## config.mk

```make
export PLATFORM = ihp-sg13g2
export DESIGN_NAME = mem_arbiter
export DESIGN_NICKNAME = d
export VERILOG_FILES = /design/src/rtl/mem_arbiter.sv
export SDC_FILE = /design/constraint.sdc
export NUM_CORES = 1
export LEC_CHECK = 0
export BUFFER_PORTS_ARGS = -buffer_cell sg13g2_buf_1
export CORE_MARGIN = 25
export CORE_UTILIZATION = 38
export DETAILED_ROUTE_END_ITERATION = 12
export PLACE_DENSITY = 0.78
export REMOVE_ABC_BUFFERS = 1
export SYNTH_ARGS = -nofsm -noshare
export SYNTH_HDL_FRONTEND = slang
export SYNTH_SLANG_ARGS = --single-unit
export TNS_END_PERCENT = 1
```

## constraint.sdc

```tcl
create_clock -name clock -period 0.92 [get_ports clock]
set_input_delay 0.046 -clock clock [delete_from_list [all_inputs] [get_ports clock]]
set_output_delay 0.046 -clock clock [all_outputs]
set_load 0.005 [all_outputs]
```

## src/rtl/mem_arbiter.sv

```systemverilog
// Memory arbiter between a CPU and an IOP sharing one word-addressed memory.
// CPU accesses take two clocks (address, data) followed by a one-clock ack;
// the IOP is granted a fixed window of IOP_WINDOW clocks during which it
// drives the memory bus directly. With both requesting, grants alternate.
// Optional grant statistics are enabled by defining MEM_ARBITER_STATS_EN.
module mem_arbiter #(
    parameter int unsigned IOP_WINDOW = 4
) (
    input  logic         clock,
    input  logic         reset,
    input  logic         cpu_req,
    input  logic [15:31] cpu_addr,
    input  logic [0:31]  cpu_wdata,
    input  logic [0:3]   cpu_wr_en,
    output logic [0:31]  cpu_rdata,
    output logic         cpu_ack,
    input  logic         iop_req,
    output logic         iop_active,
    input  logic [15:31] iop_addr,
    input  logic [0:31]  iop_wdata,
    input  logic [0:3]   iop_wr_en,
    output logic [15:31] mem_addr,
    output logic [0:31]  mem_wdata,
    output logic [0:3]   mem_wr_en,
    input  logic [0:31]  mem_rdata,
    output logic [0:15]  cpu_grant_count,
    output logic [0:15]  iop_grant_count
);

    typedef enum logic [1:0] {
        StIdle,
        StCpuAddr,
        StCpuData,
        StIopWin
    } state_e;

    // Counter runs IOP_WINDOW-1 down to 0, giving exactly IOP_WINDOW clocks.
    localparam logic [3:0] WinLoad = 4'(IOP_WINDOW - 1);

    state_e      state_q, state_d;
    logic [3:0]  win_cnt_q, win_cnt_d;
    logic        last_was_iop_q, last_was_iop_d;
    logic        cpu_ack_q, cpu_ack_d;
    logic [0:31] cpu_rdata_q, cpu_rdata_d;

    // Next-state logic: arbitration, window countdown and read-data capture.
    always_comb begin
        state_d        = state_q;
        win_cnt_d      = win_cnt_q;
        last_was_iop_d = last_was_iop_q;
        cpu_ack_d      = 1'b0;
        cpu_rdata_d    = cpu_rdata_q;
        case (state_q)
            StIdle: begin
                // IOP wins unless it just had the bus and the CPU is waiting.
                if (iop_req && !(last_was_iop_q && cpu_req)) begin
                    state_d   = StIopWin;
                    win_cnt_d = WinLoad;
                end else if (cpu_req) begin
                    state_d = StCpuAddr;
                end
            end
            StCpuAddr: begin
                state_d        = StCpuData;
                last_was_iop_d = 1'b0;
            end
            StCpuData: begin
                state_d     = StIdle;
                cpu_ack_d   = 1'b1;
                cpu_rdata_d = mem_rdata;
            end
            StIopWin: begin
                if (win_cnt_q == 4'd0) begin
                    state_d        = StIdle;
                    last_was_iop_d = 1'b1;
                end else begin
                    win_cnt_d = win_cnt_q - 4'd1;
                end
            end
            default: state_d = StIdle;
        endcase
    end

    // State registers with asynchronous reset.
    always_ff @(posedge clock or posedge reset) begin
        if (reset) begin
            state_q        <= StIdle;
            win_cnt_q      <= 4'd0;
            last_was_iop_q <= 1'b0;
            cpu_ack_q      <= 1'b0;
            cpu_rdata_q    <= '0;
        end else begin
            state_q        <= state_d;
            win_cnt_q      <= win_cnt_d;
            last_was_iop_q <= last_was_iop_d;
            cpu_ack_q      <= cpu_ack_d;
            cpu_rdata_q    <= cpu_rdata_d;
        end
    end

    // Memory bus mux; IOP inputs are only looked at while it owns the bus,
    // so a floating IOP bus never reaches memory.
    always_comb begin
        mem_addr  = '0;
        mem_wdata = '0;
        mem_wr_en = '0;
        case (state_q)
            StCpuAddr: begin
                mem_addr  = cpu_addr;
                mem_wdata = cpu_wdata;
                mem_wr_en = cpu_wr_en;
            end
            StCpuData: begin
                mem_addr  = cpu_addr;
                mem_wdata = cpu_wdata;
            end
            StIopWin: begin
                mem_addr  = iop_addr;
                mem_wdata = iop_wdata;
                mem_wr_en = iop_wr_en;
            end
            default: ;
        endcase
    end

    // Grant decoded from state so reset removes it immediately.
    assign iop_active = (state_q == StIopWin);
    assign cpu_ack    = cpu_ack_q;
    assign cpu_rdata  = cpu_rdata_q;

`ifdef MEM_ARBITER_STATS_EN
    logic [15:0] cpu_cnt_q, cpu_cnt_d;
    logic [15:0] iop_cnt_q, iop_cnt_d;

    // Count grants on the IDLE exit edges; both wrap naturally.
    always_comb begin
        cpu_cnt_d = cpu_cnt_q;
        iop_cnt_d = iop_cnt_q;
        if (state_q == StIdle && state_d == StCpuAddr) begin
            cpu_cnt_d = cpu_cnt_q + 16'd1;
        end
        if (state_q == StIdle && state_d == StIopWin) begin
            iop_cnt_d = iop_cnt_q + 16'd1;
        end
    end

    // Statistics registers.
    always_ff @(posedge clock or posedge reset) begin
        if (reset) begin
            cpu_cnt_q <= 16'd0;
            iop_cnt_q <= 16'd0;
        end else begin
            cpu_cnt_q <= cpu_cnt_d;
            iop_cnt_q <= iop_cnt_d;
        end
    end

    assign cpu_grant_count = cpu_cnt_q;
    assign iop_grant_count = iop_cnt_q;
`else
    assign cpu_grant_count = '0;
    assign iop_grant_count = '0;
`endif

endmodule

```

* Yosys cells after proc, flatten, opt, wreduce, memory -nomap -nowiden
Index checks and enable logic that the tools add are counted.
Operators by class: multiplexer cells 13, $add $sub $neg 1, equality and inequality tests 7, reduce and logical (&&, ||, !) cells 11
Operator list (number):
- $pmux 32 s2 | 1
- $pmux 17 s2 | 1
- $pmux 4 s2 | 2
- $mux 4 | 2
- $pmux 2 s4 | 1
- $mux 2 | 3
- $eq 2x2->1 const B | 2
- $logic_not 4->1 | 1
- $ne 2x2->1 const B | 2
- $reduce_and 2->1 | 2
- $reduce_bool 2->1 | 2
- $sub 4x1->4 const B | 1
- $ne 3x3->1 const B | 1
- $reduce_and 3->1 | 1
- $eq 2x1->1 const B | 1
- $logic_and 1x1->1 | 2
- $logic_not 2->1 | 1
- $mux 1 | 2
- $ne 2x1->1 const B | 1
- $pmux 1 s2 | 1
- $reduce_or 2->1 | 1
- $logic_not 1->1 | 1
Storage, ports and cells: input bits 142, flip-flop bits (word level) 40, output and inout bits 119, word-level logic and storage cells 37

* Logic depth before layout (Yosys ltp)
Gate-level depths: netlist of the first run.
word-level depth 5, mapped depth 6, depth with buffers taken out 4

* Least setup slack after synthesis of the first run
Ideal clock, no wire load.
path type register to register, start register state_q[1], end register cpu_rdata_q (netlist bit cpu_rdata[0]), required time 798 ps, buffers on the path 2, cell stages (with the launch flop) 5, path slack 129 ps, data arrival time 670 ps, period minus slack after synthesis 791 ps, setup time 122 ps, cells stage by stage dfrbpq_1 > nor2b_2 > buf_8 > buf_8 > mux2_1
Between the ends: longest elaborated chain between the ends 1
RTL lines:
- start: declaration | RTL line 40 | state_e state_q, state_d;
- start signal: assignment | RTL line 87 | state_q <= StIdle;
- start signal: assignment | RTL line 93 | state_q <= state_d;
- $eq 2x2->1 | RTL line 53 | case (state_q)
- end signal: assignment | RTL line 97 | cpu_rdata_q <= cpu_rdata_d;
- end: declaration | RTL line 44 | logic [0:31] cpu_rdata_q, cpu_rdata_d;
Every way passes these cells. A chain may end at the register's enable or synchronous reset.

* Final worst setup path of the first run
start register state_q[1], end output port mem_wdata[19] (netlist bit)
Between the ends: longest elaborated chain between the ends 3, elaborated cells between the ends (all ways) 5, those cells by class eq/ne (3); mux (1); reduce/logical (1)
RTL lines:
- $eq 2x1->1 / $eq 2x2->1 (equally long branches) | RTL line 107 | case (state_q)
- $reduce_or 2->1 (no source line)
- $pmux 32 s2 * | RTL line 107
- end: declaration | RTL line 23 | output logic [0:31] mem_wdata,
Mark *: on every way between the ends. The rest lies on a longest branch, timed or not.

==> impl_results.md, run 1 <==
- DR vias/cell: 5.35
- RSZ-0062 raised after global routing: yes
- Core Area: 0.0133 mm2
- Bufs on Longest Clock Path: 2
- Initial antenna violation count: 0
- # H-tree levels: 3
- Total GRT Usage: 8.62%
- DR pass1 iterations: 4
- Leakage: 403 nW
- Initial DRC Count: 189
- Routed wl Metal4: 413 um
- Post-synthesis simple-gate area fraction: 4.23%
- First-pass GRT wire length: 26300 um
- Utilization after layout: about three fifths
- Synth-to-Final Area Change: 48.0%
- Relative slew slack: 89.4%
- Final Power: approximately 11 mW
- Syn_area_per_cell: 16.9 um2
- Clk root buf: buf_4
- Total gr overflow: 0
- Final Hold Vio Count: 0
- Startpoint types: register
- Maximum vdd drop: 0.0264 V
- HP Class: in -> reg
- Critical path type: reg -> out
- Final critical-path share of the clock period: 120%
- Synthesized instance count: 313
- Hpwl dp: 16500 um
- Vias in the first global route: 3270
- Worst Tran Pin Value: between 200 and 300 ps
- Tap Count: 0
- Final Max Tran Viols: 0
- DR vias: 3146
- Most common cell after layout, fill and taps aside: buf_1
- Failing checks: setup timing
- DP Cell Count: between 500 and 600
- Ports: approximately 260
- Diode count: 0
- Max-fanout violation count: 0
- Pin count of the biggest net entering global routing: 9
- Compound-Gate Fraction of Synth Area: ~12%
- Status: finished, violations left
- Yosys top cell by area: dfrbpq_1
- Fin crit period: 1100 ps
- Fmax: 910 MHz
- Final GP Congestion: around 0.65
- Post-Syn Area: approximately 0.0053 mm2
- Share of cells above drive strength 1: 17.9%
- CTS sink count: 40
- Routed Antenna Nets: 0
- Hold_ws: around 9.8 ps
- #FFs+latches synth: 40
- Die X: ~170 um
- Worst Setup End Kind: output port
- Setup ws final: -179 ps
- Ys Warns: 1
- Metal2 WL: a little under 9000 um
- Main combinational cell family by area after synthesis: multiplexers
- Post-route DRC: 0
- Die ar.: around 0.028 mm2
- Final nets: 732
- Row cnt: 30
- Seq/Total Area, Yosys: 37.2%
- Final Instance Count excl. Fillers: about 590
- Final setup viols: 73
- Setup WS pre-CTS: -40.6 ps
- CTS tree: done
- Port buffer count: 228
- CP required: 870 ps
- CP max FO: 8
- Post-synth top area share: 37.2%
- Worst-path clk slew: 40 ps
- Routed length on Metal3: about 10000 um
- Num CTS Buffers: 9
- Power Dens Cells: ~1400 mW/mm2
- Synth area leaders: dfrbpq_1 37%, mux2_1 29%, a22oi_1 10%, buf_8 6.3%, inv_1 5.6%
- Mux contribution to synthesized area: 29.2%
- Die Span Y: roughly 170 um
- Worst skew pair latency: between 200 and 250 ps
- Max-Cap Viols: 0
- Post-synth cell types: 25
- Post-Route Skew: 3.88 ps
- Commonest cells after routing, fill and taps aside: 189 x buf_1, 85 x mux2_1, 63 x buf_2, 54 x inv_1, 49 x a22oi_1
- Wire per inst: 32.8 um
- Ys flop type: dfrbpq_1
- Final wirelength: 19300 um
- FILL cells: 713
- Initial Util: between 30% and 40%
- WP data arrival: 1050 ps
- XOR/XNOR Fraction of Synth Area: 0%
-- timing repair --
action / CTS / global route
resized for setup: 96 / 11
pin swaps: 7 / 9
setup buffers: 4 / 0
endpoints found under the setup margin: 80 / 87
hold endpoints to repair: 1 / 9
hold buffers: 1 / 9
-- registers in the layout, summed over array words and instances (netlist names) --
name and count:
win_cnt_q 4, cpu_ack 1, cpu_rdata 32, state_q 2, last_was_iop_q 1
-- Yosys cell counts (2+ instances only) --
| master | number |
|---|---|
| buf_2 | 7 |
| inv_1 | 54 |
| and2_1 | 4 |
| buf_1 | 33 |
| nand2_1 | 3 |
| or3_1 | 2 |
| a21oi_1 | 3 |
| buf_8 | 14 |
| o21ai_1 | 4 |
| nor3_1 | 3 |
| a22oi_1 | 49 |
| dfrbpq_1 | 40 |
| mux2_1 | 85 |
-- layer usage --
layer	track usage, %	vias up
Metal3	15.7	87
Metal2	19.0	1447
Metal1	-	1610
Metal5	0	-
Metal4	0.0950	2
-- logic make-up after synthesis --
| logic type | Yosys count |
|---|---|
| simple gates | 21 |
| buf+inv | 109 |
| flops | 40 |
| other cells | 1 |
| mux | 85 |
| compound gates | 57 |
-- critical path: stages (launching register included) --
cell and delay, ps:
dfrbpq_2 230, buf_8 110, buf_16 80, mux2_1 150, a22oi_1 90, inv_1 70
buf_2 90
-- per-stage QoR --
step | area (um2) | TNS [ps]
4_1_cts | 7570 | -8530
2_1_floorplan | 4870 | -143880
3_5_place_dp | 7000 | -408
3_3_place_gp | 7000 | 0
6_report | 7810 | -7800
5_1_grt | 7810 | -13410
-- final timing paths --
path	startpoint	end	slack [ps]	depth (start not counted)
hold / removal	mem_rdata[2]	cpu_rdata[2]	10	2
setup reg to reg	state_q[1]	cpu_rdata[0]	-30	5
hold reg to reg	last_was_iop_q	last_was_iop_q	300	2
min in group asynchronous	reset	cpu_rdata[29]	140	2
max in group asynchronous	reset	cpu_rdata[6]	490	4
setup / recovery	state_q[1]	mem_wdata[19]	-180	6
-- report_power, final --
part	internal (mW)	switching, mW	total [mW]
registers	3.49	0.309	3.80
clock network	0.358	0.377	0.735
logic	3.95	2.77	6.72
-- cell type report --
class                      count  area [um2]  share of cell area [%]
clock buffer                   9         131                    1.67
inverter                      55         301                    3.86
multi-input combinational    163        2380                    30.4
sequential                    40        1960                    25.1
tie                           32         232                    2.97
timing repair buffer         289        2810                    36.0
Power figures use the tool's default switching activity.
==> run 2, diff against run 1 <==
--- a/config.mk
+++ b/config.mk
@@ -5,9 +5,10 @@
 export SDC_FILE = /design/constraint.sdc
 export NUM_CORES = 1
 export LEC_CHECK = 0
+export ABC_AREA = 1
 export BUFFER_PORTS_ARGS = -buffer_cell sg13g2_buf_1
 export CORE_MARGIN = 25
-export CORE_UTILIZATION = 38
+export CORE_UTILIZATION = 36
 export DETAILED_ROUTE_END_ITERATION = 12
 export PLACE_DENSITY = 0.78
 export REMOVE_ABC_BUFFERS = 1
==> impl_results.md, run 2 <==
- Status: finished, violations left
- Failing checks: setup timing
- Initial Util: 37.1% (-2.6 points)
- Final wirelength: 17300 um (-11%)
- DR pass1 iterations: 5 (+1)
- Die Span Y: 162 um (-3.2%)
- Synth-to-Final Area Change: 51.3%
- Critical path type: reg -> out
- Worst Setup End Kind: output port
- Bufs on Longest Clock Path: 2 (unchanged)
- Setup_tns: -13570 ps (-5760 ps)
- # H-tree levels: 3 (unchanged)
- Worst R2R Start: state_q[0]
- Post-route DRC: 0 (unchanged)
- Pin count of the biggest net entering global routing: 9 (unchanged)
- Reg2reg end: cpu_rdata[30]
- WHS Endpoint: cpu_rdata[6]
- Metal2 WL: 7880 um (-11%)
- Maximum vdd drop: 0.0566 V (+110%)
- Diode count: 0 (unchanged)
- Routed length on Metal3: 8890 um (-12%)
- Min-delay src: mem_rdata[6]
- Fin area: 0.00689 mm2 (-12%)
- Total gr overflow: 0 (unchanged)
- WP data arrival: 1090 ps (+40 ps)
- Die ar.: 0.0264 mm2 (-6.3%)
- CTS tree: done
- FILL cells: 688 (-3.5%)
- Power Dens Cells: 1390 mW/mm2 (-3.3%)
- Leakage: 383 nW (-4.9%)
- Ports: 261 (unchanged)
- Syn_area_per_cell: 14.2 um2 (-16%)
- Post-Route Skew: 3.92 ps (+0.0450 ps)
- Final setup viols: 86 (+18%)
- Post-synth cell types: 18 (-28%)
- Largest register FFs: 32 (unchanged)
- Clk root buf: buf_4
- Wire per inst: 29.0 um (-12%)
- Fin crit period: 1130 ps (+32.9 ps)
- Most common cell after layout, fill and taps aside: buf_1
- Fmax: 883 MHz (-2.9%)
- Reg2reg path depth: 9 (+4)
- Post-Syn Area: 0.00455 mm2 (-14%)
- R2r setup slk: -170 ps (-140 ps)
- Max-Cap Viols: 0 (unchanged)
- Commonest cells after routing, fill and taps aside: 209 x buf_1, 59 x inv_1, 55 x o21ai_1, 52 x buf_2, 50 x nand2_1
- Seq/Total Area, Yosys: 43.0% (+5.9 points)
- Max-fanout violation count: 0 (unchanged)
- Utilization after layout: 56.2% (-2.6 points)
- Final Hold Vio Count: 0 (unchanged)
- Row cnt: 29 (-3.3%)
- Share of cells above drive strength 1: 17.4% (-0.41 points)
- Initial antenna violation count: 0 (unchanged)
- Final nets: 740 (+1.1%)
- Hold Path Depth: 2 (unchanged)
- Commonest cells in the synthesized netlist: 60 x inv_1, 57 x nand2_1, 55 x o21ai_1, 40 x dfrbpq_1, 38 x buf_1
- Port buffer count: 228 (unchanged)
- RSZ-0062 raised after global routing: yes
- Tap Count: 0 (unchanged)
- CP required: 870 ps (about the same)
- Hold_ws: 13.2 ps (+3.34 ps)
- Synthesized instance count: 321 (+2.6%)
- Startpoint types: register
- Worst-path clk slew: 40 ps (about the same)
- Worst skew pair latency: 220 ps (about the same)
- Post-synth top area share: 43.0% (+5.9 points)
- Crit. Startpoint: state_q[0]
- Yosys top cell by area: dfrbpq_1
- Routed wl Metal4: 475 um (+15%)
- First-pass GRT wire length: 24000 um (-8.8%)
- Final critical-path share of the clock period: 123% (+3.6 points)
- Vias in the first global route: 2923 (-11%)
- Synth area leaders: dfrbpq_1 43%, mux2_1 13%, o21ai_1 11%, nand2_1 9.1%, inv_1 7.2%
- Num CTS Buffers: 9 (unchanged)
- Relative slew slack: 90.4% (+1.1 points)
- Initial DRC Count: 164 (-13%)
- Final GP Congestion: 0.668 (+2.3%)
- Hpwl dp: 15300 um (-7.7%)
- CP max FO: 8 (unchanged)
- Placed Area: 0.00634 mm2 (-9.5%)
- #FFs+latches synth: 40 (unchanged)
- Ys Warns: 1 (unchanged)
- Setup ws final: -212 ps (-32.9 ps)
- Ys flop type: dfrbpq_1
- Total GRT Usage: 8.53% (-0.089 points)
- Worst Tran Pin Value: 240 ps (-26.6 ps)
- HP Class: in -> reg
- Final Max Tran Viols: 0 (unchanged)
- Setup WS pre-CTS: -38.8 ps (+1.87 ps)
- Routed Antenna Nets: 0 (unchanged)
- Die X: 162 um (-3.2%)
- DR vias: 2893 (-8.0%)
- CTS sink count: 40 (unchanged)
- Most frequent cell after synthesis: inv_1
- DR vias/cell: 4.85 (-9.3%)
- Core Area: 0.0123 mm2 (-7.7%)
==> run 2: changes by cell type after synthesis, moves of 6 or more <==
cell / change
buf_8: -10
a22oi_1: -49
o21ai_1: +51
nand2_2: +9
mux2_1: -53
nand3_1: +6
inv_1: +6
nand2_1: +54
==> run 2: layer usage <==
layer | track usage, % | vias up | share of wire (%)
Metal5 | 0 | - | 0.070
Metal2 | 19.4 | 1290 | 46
Metal1 | - | 1526 | -
Metal3 | 15.2 | 75 | 51
Metal4 | 0 | 2 | 2.8
==> run 2: report_power, final <==
group / total (mW) / switching, mW / internal [mW]
clock network: 0.718 / 0.360 / 0.358
logic: 5.07 / 2.36 / 2.71
registers: 3.82 / 0.277 / 3.54
total: 9.60 / 3.00 / 6.60
==> run 2: area by class of cell <==
type | instances | area [um2] | share of cell area [%]
Clock buffer | 9 | 131 | 1.90
Inverter | 61 | 336 | 4.87
Multi-Input combinational cell | 172 | 1800 | 26.1
Timing Repair Buffer | 282 | 2430 | 35.2
Sequential cell | 40 | 1960 | 28.5
Tie cell | 32 | 232 | 3.37
==> run 2: kinds of logic after synthesis <==
logic type	synth area share [%]
compound gates	11.6
simple gates	14.4
flops	43.0
mux	12.8
buf+inv	18.1
other cells	0.159
==> run 2: how the worst max path moves through the flow <==
| stage | endpoint | slack (ps) |
|---|---|---|
| after floorplan | mem_addr[15] | -760 |
| after global placement | mem_wdata[8] | -40 |
| after detailed placement | mem_wdata[30] | -40 |
| after CTS | mem_addr[21] | -230 |
| after global routing | mem_addr[30] | -290 |
| final | mem_addr[21] | -210 |
==> run 2: critical path, stage by stage (launching register included) <==
cell	delay (ps)
dfrbpq_2	200
buf_8	80
nor2_2	60
nand2b_2	130
buf_2	100
buf_8	90
nand2_2	50
o21ai_1	50
buf_2	110
==> run 2: metrics by stage <==
| step | power (mW) | instances |
|---|---|---|
| 3_3_place_gp | 7.84 | 576 |
| 3_5_place_dp | 7.99 | 576 |
| 4_1_cts | 9.32 | 594 |
| 5_1_grt | 10.2 | 596 |
| 2_1_floorplan | 5.72 | 305 |
| 6_report | 9.60 | 596 |
==> run 2: what timing repair did <==
action | in CTS | in global routing
pin swaps | 1 | 1
endpoints found under the setup margin | 66 | 90
endpoints found under the hold margin | 0 | 2
hold buffers | 0 | 2
setup buffers | 10 | 1
gates resized for setup | 56 | 31
==> run 3, diff against run 2 <==
==> constraint.sdc (replaced) <==
create_clock -name clock -period 0.92 [get_ports clock]
set_input_delay 0.092 -clock clock [delete_from_list [all_inputs] [get_ports clock]]
set_output_delay 0.092 -clock clock [all_outputs]
set_load 0.005 [all_outputs]
==> impl_results.md, run 3 (synthesis results as in run 2) <==
- Status: finished, violations left
- Failing checks: setup timing
- Most used cell, CP: buf_8
- Fmax: 865 MHz (-2.0%)
- Final Max Tran Viols: 0 (unchanged)
- CP max FO: 7 (-1)
- Final Hold Vio Count: 0 (unchanged)
- Die ar.: 0.0264 mm2 (unchanged)
- Leakage: 386 nW (+0.79%)
- Vias in the first global route: 2968 (+1.5%)
- Post-route DRC: 0 (unchanged)
- Register Area: 0.00196 mm2 (unchanged)
- Commonest cells after routing, fill and taps aside: 194 x buf_1, 64 x buf_2, 57 x inv_1, 55 x o21ai_1, 49 x nand2_1
- Diode count: 0 (unchanged)
- Largest register FFs: 32 (unchanged)
- CTS tree: done
- Total GRT Usage: 8.44% (-0.090 points)
- Final critical-path share of the clock period: 126% (+2.6 points)
- Max incr delay on CP: 220 ps (+20 ps)
- FILL cells: 655 (-4.8%)
- DR vias/cell: 4.89 (+0.65%)
- Worst Setup End Kind: output port
- Final Instance Count excl. Fillers: 594 (-0.34%)
- Final setup viols: 74 (-14%)
- Wire per inst: 29.0 um (+0.23%)
- Startpoint types: register
- Placed Area: 0.00644 mm2 (+1.7%)
- Max-fanout violation count: 0 (unchanged)
- Power Dens Cells: 1410 mW/mm2 (+1.5%)
- Initial DRC Count: 147 (-10%)
- CP max stage cell: dfrbpq_2
- Final wirelength: 17200 um (-0.11%)
- Setup_tns: -10450 ps (+3120 ps)
- CP required: 830 ps (-40 ps)
- Routed Antenna Nets: 0 (unchanged)
- Fin area: 0.00697 mm2 (+1.1%)
- Max-Cap Viols: 0 (unchanged)
- DR vias: 2902 (+0.31%)
- Die X: 162 um (unchanged)
- # H-tree levels: 3 (unchanged)
- Utilization after layout: 56.8% (+0.64 points)
- Total gr overflow: 0 (unchanged)
- Relative slew slack: 94.0% (+3.6 points)
- CTS sink count: 40 (unchanged)
- Hold_ws: 51.2 ps (+38.1 ps)
- Row cnt: 29 (unchanged)
- Most common cell after layout, fill and taps aside: buf_1
- Initial Util: 37.1% (unchanged)
- Clk root buf: buf_4
- Setup ws final: -236 ps (-23.7 ps)
- Synth-to-Final Area Change: 53.0%
- HP Class: in -> reg
- Tap Count: 0 (unchanged)
- Fin crit period: 1160 ps (+23.7 ps)
- Setup WS pre-CTS: -70.8 ps (-32.1 ps)
- Critical path type: reg -> out
- Bufs on Longest Clock Path: 2 (unchanged)
- Post-Route Skew: 3.09 ps (-0.834 ps)
- Final nets: 738 (-0.27%)
- Worst-path clk slew: 40 ps (about the same)
- Final GP Congestion: 0.712 (+6.5%)
- Maximum vdd drop: 0.0160 V (-72%)
- CP cell instances: buf_8 -> nand2_2 -> buf_8 -> buf_4 -> o21ai_1 -> buf_2
- Num CTS Buffers: 9 (unchanged)
- Core Area: 0.0123 mm2 (unchanged)
- DR pass1 iterations: 4 (-1)
- Initial antenna violation count: 0 (unchanged)
- Port buffer count: 228 (unchanged)
- Multi-input logic area: 0.00181 mm2 (+0.50%)
- Worst Tran Pin Value: 149 ps (-90.5 ps)
- Die Span Y: 162 um (unchanged)
- DP Cell Count: 579 (+0.52%)
- WP data arrival: 1060 ps (-30 ps)
- Ports: 261 (unchanged)
- RSZ-0062 raised after global routing: yes
- Hpwl dp: 15200 um (-0.31%)
- Worst skew pair latency: 220 ps (about the same)
- Share of cells above drive strength 1: 20.7% (+3.3 points)
- Pin count of the biggest net entering global routing: 9 (unchanged)
- Hold Buf Count CTS: 0 (unchanged)
- Final Power: 9.85 mW (+2.6%)
- First-pass GRT wire length: 23600 um (-1.7%)
## run 3: changes by cell type in the layout (fill, tap and decap cells not counted), sizes merged
| cell | change |
|---|---|
| dlygate4sd3 | -2 |
## run 3: cell type report
cell class | instances | share of cell area (%)
Clock buffer | 9 | 1.88
Inverter | 61 | 4.87
Multi-Input combinational cell | 172 | 25.9
Sequential cell | 40 | 28.2
Tie cell | 32 | 3.33
Timing Repair Buffer | 280 | 35.8
## run 3: final timing paths
path                            endpoint  slack [ps]           from  cells past startpoint
setup reg to reg            win_cnt_q[1]         -50     state_q[0]                      9
hold / removal             cpu_rdata[14]          50  mem_rdata[14]                      2
min in group asynchronous  cpu_rdata[18]         180          reset                      2
setup / recovery           mem_wdata[13]        -240     state_q[0]                      6
max in group asynchronous   cpu_rdata[8]         470          reset                      4
hold reg to reg             win_cnt_q[2]         310   win_cnt_q[2]                      2
## run 3: power by group
part           internal (mW)  total [mW]  switching, mW
combinational           2.89        5.30           2.41
clock                  0.358       0.722          0.364
sequential              3.54        3.83          0.292
## run 3: critical path: cells and delay by family (launching register included)
kind | cells | cell delay (ps)
AOI/OAI and AO/OA | 1 | 110
buffers and inverters | 4 | 410
DFF | 1 | 220
and+or+nand+nor | 1 | 90
## run 3: repair_timing
action / CTS / global route
resized for setup: 65 / 32
pin swaps: 0 / 6
cloned: 0 / 0
setup buffers: 1 / 5
setup endpoints to repair: 72 / 75
## run 3: layer usage
metal	up-vias	track usage, %	routed length, um
Metal1	1513	-	-
Metal2	1308	18.7	8000
Metal3	77	15.2	8890
Metal4	4	0.224	349
Metal5	-	0	4
